File: src/rtl/regfile_wr_arb.sv
// regfile_wr_arb: round-robin arbiter feeding the register file's single write port from two one-entry buffers
module regfile_wr_arb #(
   parameter int AW = 5,
   parameter int DW = 32
) (
   input  logic          clk,
   input  logic          rst,
   input  logic          i_valid0,
   input  logic [AW-1:0] i_addr0,
   input  logic [DW-1:0] i_data0,
   output logic          o_ready0,
   input  logic          i_valid1,
   input  logic [AW-1:0] i_addr1,
   input  logic [DW-1:0] i_data1,
   output logic          o_ready1,
   output logic [AW-1:0] o_wreg,
   output logic [DW-1:0] o_wdata,
   output logic          o_wen,
   input  logic [AW-1:0] i_chk_addr,
   output logic          o_chk_hit,
   output logic          o_grant
);
   logic          f0_q, f0_d, f1_q, f1_d, last_q, last_d;
   logic [AW-1:0] a0_q, a0_d, a1_q, a1_d;
   logic [DW-1:0] d0_q, d0_d, d1_q, d1_d;
   logic          g0, g1, acc0, acc1;

   // grant, write-port drive, readies and pending match, all from registered state
   always_comb begin
      g0        = f0_q & (~f1_q | last_q);
      g1        = f1_q & (~f0_q | ~last_q);
      o_wen     = f0_q | f1_q;
      o_grant   = g1;
      o_wreg    = g0 ? a0_q : g1 ? a1_q : '0;
      o_wdata   = g0 ? d0_q : g1 ? d1_q : '0;
      o_ready0  = ~f0_q | g0;
      o_ready1  = ~f1_q | g1;
      o_chk_hit = (f0_q & (a0_q == i_chk_addr)) | (f1_q & (a1_q == i_chk_addr));
   end

   // next state: granted entry retires, accepted non-r0 request refills its buffer
   always_comb begin
      acc0   = i_valid0 & o_ready0;
      acc1   = i_valid1 & o_ready1;
      f0_d   = acc0 ? |i_addr0 : f0_q & ~g0;
      f1_d   = acc1 ? |i_addr1 : f1_q & ~g1;
      a0_d   = (acc0 & |i_addr0) ? i_addr0 : a0_q;
      d0_d   = (acc0 & |i_addr0) ? i_data0 : d0_q;
      a1_d   = (acc1 & |i_addr1) ? i_addr1 : a1_q;
      d1_d   = (acc1 & |i_addr1) ? i_data1 : d1_q;
      last_d = o_wen ? g1 : last_q;
   end

   // state registers; reset empties both buffers and biases the first tie toward port 0
   always_ff @(posedge clk or posedge rst) begin
      if (rst) begin
         f0_q   <= 1'b0;
         f1_q   <= 1'b0;
         last_q <= 1'b1;
         a0_q   <= '0;
         a1_q   <= '0;
         d0_q   <= '0;
         d1_q   <= '0;
      end else begin
         f0_q   <= f0_d;
         f1_q   <= f1_d;
         last_q <= last_d;
         a0_q   <= a0_d;
         a1_q   <= a1_d;
         d0_q   <= d0_d;
         d1_q   <= d1_d;
      end
   end
endmodule

File: config.mk
export PLATFORM = asap7
export DESIGN_NAME = regfile_wr_arb
export DESIGN_NICKNAME = d
export VERILOG_FILES = /design/src/rtl/regfile_wr_arb.sv
export SDC_FILE = /design/constraint.sdc
export NUM_CORES = 1
export LEC_CHECK = 0
export ABC_AREA = 0
export BUFFER_PORTS_ARGS = -buffer_cell BUFx2_ASAP7_75t_R
export CORE_ASPECT_RATIO = 0.9
export CORE_MARGIN = 0.75
export CORE_UTILIZATION = 48
export CORNER = TC
export DETAILED_ROUTE_END_ITERATION = 10
export GPL_TIMING_DRIVEN = 0
export PLACE_DENSITY_LB_ADDON = 0.1
export SLEW_MARGIN = 10
export SYNTH_ARGS = -nofsm -noshare
export SYNTH_HDL_FRONTEND = slang
export SYNTH_SLANG_ARGS = --single-unit
File: constraint.sdc
# times in ps, capacitances in fF
create_clock -name clk -period 318 [get_ports clk]
set_clock_uncertainty 15 [all_clocks]
set_input_delay 31.8 -clock clk [delete_from_list [all_inputs] [get_ports clk]]
set_output_delay 31.8 -clock clk [all_outputs]
set_load 2 [all_outputs]
Word-level counts from Yosys, hierarchy flattened
Cells that the tools add are included.
Word-level totals
  bits in registers: 77
  output and inout bits: 42
  input port bits: 83
  logic and storage cells: 38
Cells by class
  mux-type cells: 6
  reductions and logical operators: 2
  eq/ne operators: 2
  bitwise operators: 21
Operators with widths (number)
  32-bit two-way mux: 2
  1-bit bitwise AND: 10
  5-bit equality test: 2
  5-bit two-way mux: 2
  5-bit OR reduction: 2
  1-bit bitwise OR: 6
  1-bit NOT: 5
  1-bit two-way mux: 2

Logic depth before layout (Yosys ltp)
Gate-level depths: netlist (run 1).
  word-level depth: 6
  mapped depth: 7
  gate-level depth less buffers: 4

Worst setup path before layout (run 1)
Ideal clock, no wire load.
  path type: register -> output
  start point: register f0_q
  end point: output port o_wdata[12]
  arrival time: 223.2 ps
  required time: 271.2 ps
  stages on the path, launching flop included: 8
  setup slack: 48.0 ps
  buffers on the path: 4
  path through: DFFASRHQNx1 > BUFx3 > NOR2x1 > OR2x2 > BUFx2 > BUFx3 > BUFx3 > OAI22x1
Between the ends
  cells in the longest elaborated chain, start to end: 5
  elaborated cells on any way between the ends: 6
  those cells by class: 2 x mux; 4 x bitwise
RTL lines
  start: declaration: RTL line 23  | logic f0_q, f0_d, f1_q, f1_d, last_q, last_d;
  start signal: assignment: RTL line 57  | f0_q <= 1'b0;
  start signal: assignment: RTL line 65  | f0_q <= f0_d;
  1-bit NOT: RTL line 31  | g1 = f1_q & (~f0_q | ~last_q);
  1-bit bitwise OR: RTL line 31
  1-bit bitwise AND: RTL line 31
  32-bit two-way mux: RTL line 35  | o_wdata = g0 ? d0_q : g1 ? d1_q : '0;
  32-bit two-way mux (*): RTL line 35
  end: declaration: RTL line 17  | output logic [DW-1:0] o_wdata,
Mark *: on every way between the ends. The rest lies on a longest branch, timed or not.

Worst setup path after layout (run 1)
  start point: register f1_q
  end point: output port o_wdata[18]
Between the ends
  cells in the longest elaborated chain, start to end: 4
  elaborated cells on any way between the ends: 6
  those cells by class: 2 x mux; 4 x bitwise
RTL lines
  start: declaration: RTL line 23
  start signal: assignment: RTL line 58  | f1_q <= 1'b0;
  start signal: assignment: RTL line 66  | f1_q <= f1_d;
  1-bit NOT: RTL line 30  | g0 = f0_q & (~f1_q | last_q);
  1-bit bitwise OR: RTL line 30
  1-bit bitwise AND: RTL line 30
  32-bit two-way mux (*): RTL line 35
Marked as above.

==> results of run 1 <==
## kinds of logic (layout without fill, tap and decap cells)
family | count (synthesis) | after routing | share of synthesized area
compound gates | 117 | 117 | 0.240
simple gates | 87 | 87 | 0.141
flops | 77 | 77 | 0.515
buf+inv | 68 | 380 | 0.0746
xor+xnor | 10 | 10 | 0.0283
other cells | 1 | 77 | 0.000772
## registers in the layout (all words and copies together) (netlist names)
register,flops
f0_q,1
a0_q,5
d0_q,32
a1_q,5
f1_q,1
last_q,1
d1_q,32
## cell type report
type,count,area [um^2]
Fill cell,525,25.2
Clock inverter,2,0.160
Inverter,42,1.88
Tap cell,74,2.16
Buffer,24,3.30
Multi-Input combinational cell,214,23.3
Timing Repair Buffer,298,23.7
Tie cell,77,3.37
Sequential cell,77,29.2
Clock buffer,14,1.65
## critical path: stages, from the launching register on
cell and delay [ps]:
DFFASRHQNx1 65, BUFx3 23, INVx2 7, AO21x1 22, BUFx6f 25, BUFx12f 25, OAI22x1 16, BUFx3 23
## worst paths after layout
path / from / to / slack [ps] / depth (start not counted)
worst max-delay path: f1_q / o_wdata[18] / -6 / 7
worst min-delay path: i_data1[29] / d1_q[29] / 7 / 4
worst max register to register: f1_q / d1_q[20] / 15 / 7
worst min register to register: d1_q[23] / d1_q[23] / 58 / 2
max in group asynchronous: rst / last_q / 158 / 5
min in group asynchronous: rst / d1_q[12] / 8 / 4
## power breakdown
part | internal, uW | switching, uW
clock network | 96.4 | 99.1
registers | 373 | 69.6
logic | 388 | 287
total | 858 | 456
## through the flow
| stage | util | power [uW] |
|---|---|---|
| 5_1_grt | 0.779 | 1360 |
| 6_report | 0.779 | 1310 |
| 2_1_floorplan | - | 840 |
| 4_1_cts | 0.755 | 1280 |
| 3_3_place_gp | 0.625 | 977 |
| 3_5_place_dp | 0.629 | 983 |
## routing by layer
| layer | GRT usage | vias up | share of wire |
|---|---|---|---|
| M1 | - | 1875 | - |
| M2 | 0.254 | 2560 | 0.35 |
| M3 | 0.244 | 343 | 0.50 |
| M4 | 0.0296 | 83 | 0.099 |
| M5 | 0.0408 | 0 | 0.046 |
| M6 | 0 | 0 | 0 |
| M7 | 0 | - | 0 |
## layout by cell type, fill, tap and decap left out, types with 3 or more instances in the layout
cell	n
OAI22x1	37
OR2x2	38
OA21x2	73
BUFx2	247
XOR2x2	9
BUFx6f	11
BUFx4f	5
BUFx12f	7
BUFx3	53
INVx1	40
BUFx4	9
NAND2x1	38
AO21x1	3
TIEHIx1	77
DFFASRHQNx1	77
## repair_timing
action | in CTS | in global routing
endpoints found under the setup margin | 38 | 69
setup buffers | 7 | 7
cloned | 3 | 1
hold buffers | 134 | 21
endpoints found under the hold margin | 112 | 45
pin swaps | 1 | 1
gates resized for setup | 64 | 18
==> key figures, run 1 <==
Timing
  – Share of the cycle needed by the critical path after routing: 1.02
  – Setup slack of the critical path after layout: -5.70 ps
  – Maximum achievable frequency: 3.09 GHz
  – Slew at the pin closest to its max-slew limit: 119 ps
  – Worst slew margin relative to its limit: 0.629
  – Setup repair after global routing missed its margin: true
  – Final min period: 324 ps
  – Final hold slack: 7.22 ps
  – Setup total negative slack: -82.1 ps
  – Number of hold violations in the final report: 0
  – Finish-stage setup viols: 28
  – Max Slew Vio Count: 0

Run status
  – Run status: complete, but fails checks
  – Violations in the final reports: negative setup slack

Clock network
  – Source-to-sink clock delay at the later pin of the worst-skew pair: 63 ps
  – Number of levels the H-tree was split into: 3
  – Number of buffers inserted during clock tree synthesis: 9
  – Clk slew on worst S/H paths: 24 ps
  – Total clock sinks: 77
  – CTS max path bufs: 2
  – Clock Root Buffer: BUFx4
  – Clock tree from TritonCTS: done

Yosys
  – Flip-flop and latch count after synthesis: 77
  – Yosys top cell by area: DFFASRHQNx1
  – Yosys warns: 1
  – Synth top area cells: DFFASRHQNx1, OA21x2, OAI22x1
  – Post-synthesis instance total: 360
  – Primary FF master, synth: DFFASRHQNx1
  – Total standard cell area after synthesis: 56.6 um^2
  – Most repeated cell in the gate-level netlist after synthesis: DFFASRHQNx1
  – Number of different library cells in the post-synthesis netlist: 24
  – Synthesized area per cell: 0.157 um^2
  – Ranking of synthesized cells by instance count: DFFASRHQNx1, OA21x2, INVx1, OR2x2, NAND2x1
  – Async set or reset register ratio after synthesis: 1.00
  – Portion of synthesized cell area occupied by the leading cell type: 0.515
  – Register area share after synthesis: 0.515

Place
  – Pre-CTS setup slack: 11.5 ps
  – DPL Wire Length: 876 um
  – RePlAce Congestion: 0.543
  – Instance area after placement: 71.6 um^2
  – # placed instances: 635
  – Number of port buffers: 124

Drt
  – Detail Route M3 WL: 700 um
  – WL M2: 494 um
  – Average wire per standard cell: 1.70 um
  – Iteration-0 DRC Markers: 65
  – Number of nets with antenna violations after routing: 0
  – Pre-Repair DR Iteration Count: 3
  – Routed vias: 4861
  – Post-detailed-route DRC marker count: 0
  – Wire length after detailed routing: 1.40 mm
  – M4 routed WL: 139 um
  – Vias per Instance: 5.91

Setup path
  – Critical path peak fanout: 10
  – Worst path required time: 271 ps
  – Crit path kind: register to output pin
  – Type of element capturing the critical path: output pin
  – Startpoint kind of the worst setup timing path: register
  – Endpoint arrival time on the critical path: 277 ps

Final layout
  – Post-layout instance count excluding filler cells: 822
  – Finished layout cell area: 88.6 um^2
  – Share of layout cells above drive strength 1: 0.623
  – Layout-stage area growth over the synthesis result: 56.5%
  – Total Nets Final: 826
  – Number of inserted diodes: 0

Hold path
  – Type of the tightest min-delay check: input pin to register

Die
  – Initial cell density of the core: 0.498
  – Core outline area: 114 um^2
  – Die Outline Area: 153 um^2
  – Floorplan die width: 13.0 um
  – Top-Level Pins: 125
  – Die height: 11.8 um
  – Site Rows: 37

Power
  – Peak supply drop: 4.51 mV
  – Static leakage: 0.0662 uW
  – Pwr/cell area: 14800 mW/mm^2

Global routing
  – Pin count of the biggest net entering global routing: 42
  – Number of global-route vias before repair: 4807
  – First-pass GRT wire length: 2.22 mm
  – Total global routing overflow: 0
  – Global routing usage summed across all routing layers: 0.116

Run
  – Max Cap Violations: 0
Power figures use the tool's default switching activity.
==> run 2, diff against run 1 <==
--- a/config.mk
+++ b/config.mk
@@ -12,7 +12,8 @@
 export CORE_UTILIZATION = 48
 export CORNER = TC
 export DETAILED_ROUTE_END_ITERATION = 10
-export GPL_TIMING_DRIVEN = 0
+export GPL_TIMING_DRIVEN = 1
+export MAX_ROUTING_LAYER = M5
 export PLACE_DENSITY_LB_ADDON = 0.1
 export SLEW_MARGIN = 10
 export SYNTH_ARGS = -nofsm -noshare
==> key figures, run 2 (synthesized netlist as in run 1, its figures left out) <==
Setup path
  – Crit path cell chain: INVx2 > AO21x2 > BUFx3 > OAI22x1 > BUFx2
  – Worst R2R Start: f1_q
  – Largest incremental delay on the critical path: 74 ps (+10 ps)
  – Worst Setup SP: f1_q
  – Endpoint arrival time on the critical path: 273 ps (-4 ps)
  – Startpoint kind of the worst setup timing path: register
  – Worst path required time: 271 ps (about the same)
  – Crit path kind: register to output pin
  – Type of element capturing the critical path: output pin
  – CP max stage cell: DFFASRHQNx1
  – Critical path peak fanout: 5 (-5)

Clock network
  – CTS max path bufs: 2 (unchanged)
  – Clock Root Buffer: BUFx4
  – Number of levels the H-tree was split into: 3 (unchanged)
  – Total clock sinks: 77 (unchanged)
  – Clk slew on worst S/H paths: 28 ps (+4 ps)
  – Number of buffers inserted during clock tree synthesis: 9 (unchanged)
  – Clock tree from TritonCTS: done
  – Source-to-sink clock delay at the later pin of the worst-skew pair: 65 ps (about the same)

Place
  – Number of port buffers: 124 (unchanged)
  – Pre-CTS setup slack: 27.3 ps (+15.8 ps)
  – RePlAce Congestion: 0.586 (+8.0%)
  – DPL Wire Length: 829 um (-5.4%)

Timing
  – Slew at the pin closest to its max-slew limit: 154 ps (+35.5 ps)
  – Maximum achievable frequency: 3.13 GHz (+1.2%)
  – Setup slack of the critical path after layout: -1.84 ps (+3.86 ps)
  – Finish-stage setup viols: 12 (-57%)
  – Final min period: 320 ps (-3.86 ps)
  – Final hold slack: -0.248 ps (-7.46 ps)
  – Share of the cycle needed by the critical path after routing: 1.01 (-0.0122)
  – Number of hold violations in the final report: 2 (+2)
  – Worst slew margin relative to its limit: 0.518 (-0.111)
  – Max Slew Vio Count: 0 (unchanged)
  – Setup repair after global routing missed its margin: true

Drt
  – M4 routed WL: 118 um (-15%)
  – WL M2: 505 um (+2.2%)
  – Post-detailed-route DRC marker count: 0 (unchanged)
  – Number of nets with antenna violations after routing: 0 (unchanged)
  – Vias per Instance: 5.94 (+0.36%)
  – Average wire per standard cell: 1.72 um (+1.3%)
  – Iteration-0 DRC Markers: 79 (+22%)
  – Detail Route M3 WL: 688 um (-1.7%)
  – Pre-Repair DR Iteration Count: 2 (-1)
  – Wire length after detailed routing: 1.38 mm (-1.4%)
  – Routed vias: 4748 (-2.3%)

Global routing
  – Pin count of the biggest net entering global routing: 75 (+79%)
  – Global routing usage summed across all routing layers: 0.141 (+0.0253)
  – Total global routing overflow: 0 (unchanged)
  – Number of global-route vias before repair: 4606 (-4.2%)
  – First-pass GRT wire length: 2.10 mm (-5.7%)

Die
  – Top-Level Pins: 125 (unchanged)
  – Die Outline Area: 153 um^2 (unchanged)
  – Initial cell density of the core: 0.498 (unchanged)
  – Core outline area: 114 um^2 (unchanged)
  – Site Rows: 37 (unchanged)
  – Floorplan die width: 13.0 um (unchanged)
  – Die height: 11.8 um (unchanged)

Power
  – Pwr/cell area: 14600 mW/mm^2 (-1.2%)
  – Power after layout: 1250 uW (-4.6%)
  – Portion of total power attributed to combinational logic: 0.496 (-0.018)
  – Power share of the sequential group: 0.355 (+0.018)
  – Static leakage: 0.0618 uW (-6.6%)
  – Switching portion of total power: 0.366 (+0.0192)
  – Part of the total power dissipated in the clock network: 0.149 (about the same)
  – Internal Power: 794 uW (-7.4%)
  – Net load switching power: 459 uW (+0.70%)
  – Peak supply drop: 5.26 mV (+17%)

Final layout
  – Layout-stage area growth over the synthesis result: 51.1%
  – Registers with the most flip-flops: d0_q x32, d1_q x32
  – Most frequent standard cell in the layout excluding fill and tap cells: BUFx2
  – Number of inserted diodes: 0 (unchanged)
  – Filler instances: 555 (+5.7%)
  – Share of layout cells above drive strength 1: 0.614 (-0.00867)
  – Highest-count cells in the layout ignoring fill and taps: BUFx2, DFFASRHQNx1, TIEHIx1
  – Total Nets Final: 804 (-2.7%)

Run
  – Max Cap Violations: 0 (unchanged)

Run status
  – Run status: complete, but fails checks
  – Violations in the final reports: negative hold slack, negative setup slack

Hold path
  – Type of the tightest min-delay check: input pin to async pin
[run 2: changes by cell type in the layout (fill, tap and decap cells not counted), moves of 2 or more]
cell,delta
BUFx4f,-5
BUFx12f,-3
BUFx3,-8
INVx5,+2
BUFx6f,-7
BUFx2,-2
[run 2: through the flow]
step                      setup TNS (ps)   util  instance area (um^2)  hold WS, ps  instances
after floorplan                        0      -                  60.0         23.5        436
after global placement                 0  0.614                  69.9         43.2        617
after detailed placement               0  0.614                  69.9         43.1        617
after CTS                              0  0.717                  81.7        -27.7        767
after global routing                -463  0.752                  85.6        0.297        800
final                              -9.93  0.752                  85.6       -0.248        800
[run 2: critical path, delay by kind of cell (launching register included)]
| family | cells | cell delay [ps] |
|---|---|---|
| AO/OA/AOI/OAI | 2 | 58 |
| buffers and inverters | 3 | 74 |
| flip-flops | 1 | 74 |
[run 2: per-layer routing]
layer	up-vias	track usage	share of wire
M1	1831	-	-
M2	2529	0.243	0.37
M3	311	0.221	0.50
M4	77	0.0267	0.086
M5	0	0.0408	0.048
M6	0	-	0
M7	-	-	0
[run 2: layout make-up]
type	instances	area [um^2]	share of cell area
flip-flops and latches	77	29.2	0.341
clock inverters	6	0.554	0.00647
repair buffers	300	24.0	0.280
tie cells	77	3.37	0.0394
clock buffers	10	1.12	0.0131
well taps	74	2.16	0.0252
inverters	42	1.87	0.0218
multi-input cells	214	23.3	0.273
[run 2: final timing paths]
path                          endpoint  slack, ps  cells after the start
setup / recovery           o_wdata[30]         -2                      5
hold / removal                d1_q[16]       -0.2                      4
setup reg to reg              d0_q[16]       -0.8                      6
hold reg to reg               d1_q[20]         57                      2
max in group asynchronous       last_q        193                      4
min in group clk              d1_q[29]          3                      4
[run 2: what timing repair did]
item | CTS | global route
setup buffers | 5 | 4
endpoints found under the setup margin | 38 | 73
hold buffers | 129 | 25
gates cloned | 0 | 4
hold endpoints to repair | 116 | 52
gates resized for setup | 6 | 52
pin swaps | 1 | 17
[run 2: power by group through the flow]
stage	Clock, uW	Combinational, uW	Sequential (uW)
final	186	622	445
after floorplan	0	395	445
after global placement	0	507	453
after CTS	187	554	444
after global routing	196	650	451
after detailed placement	0	509	454
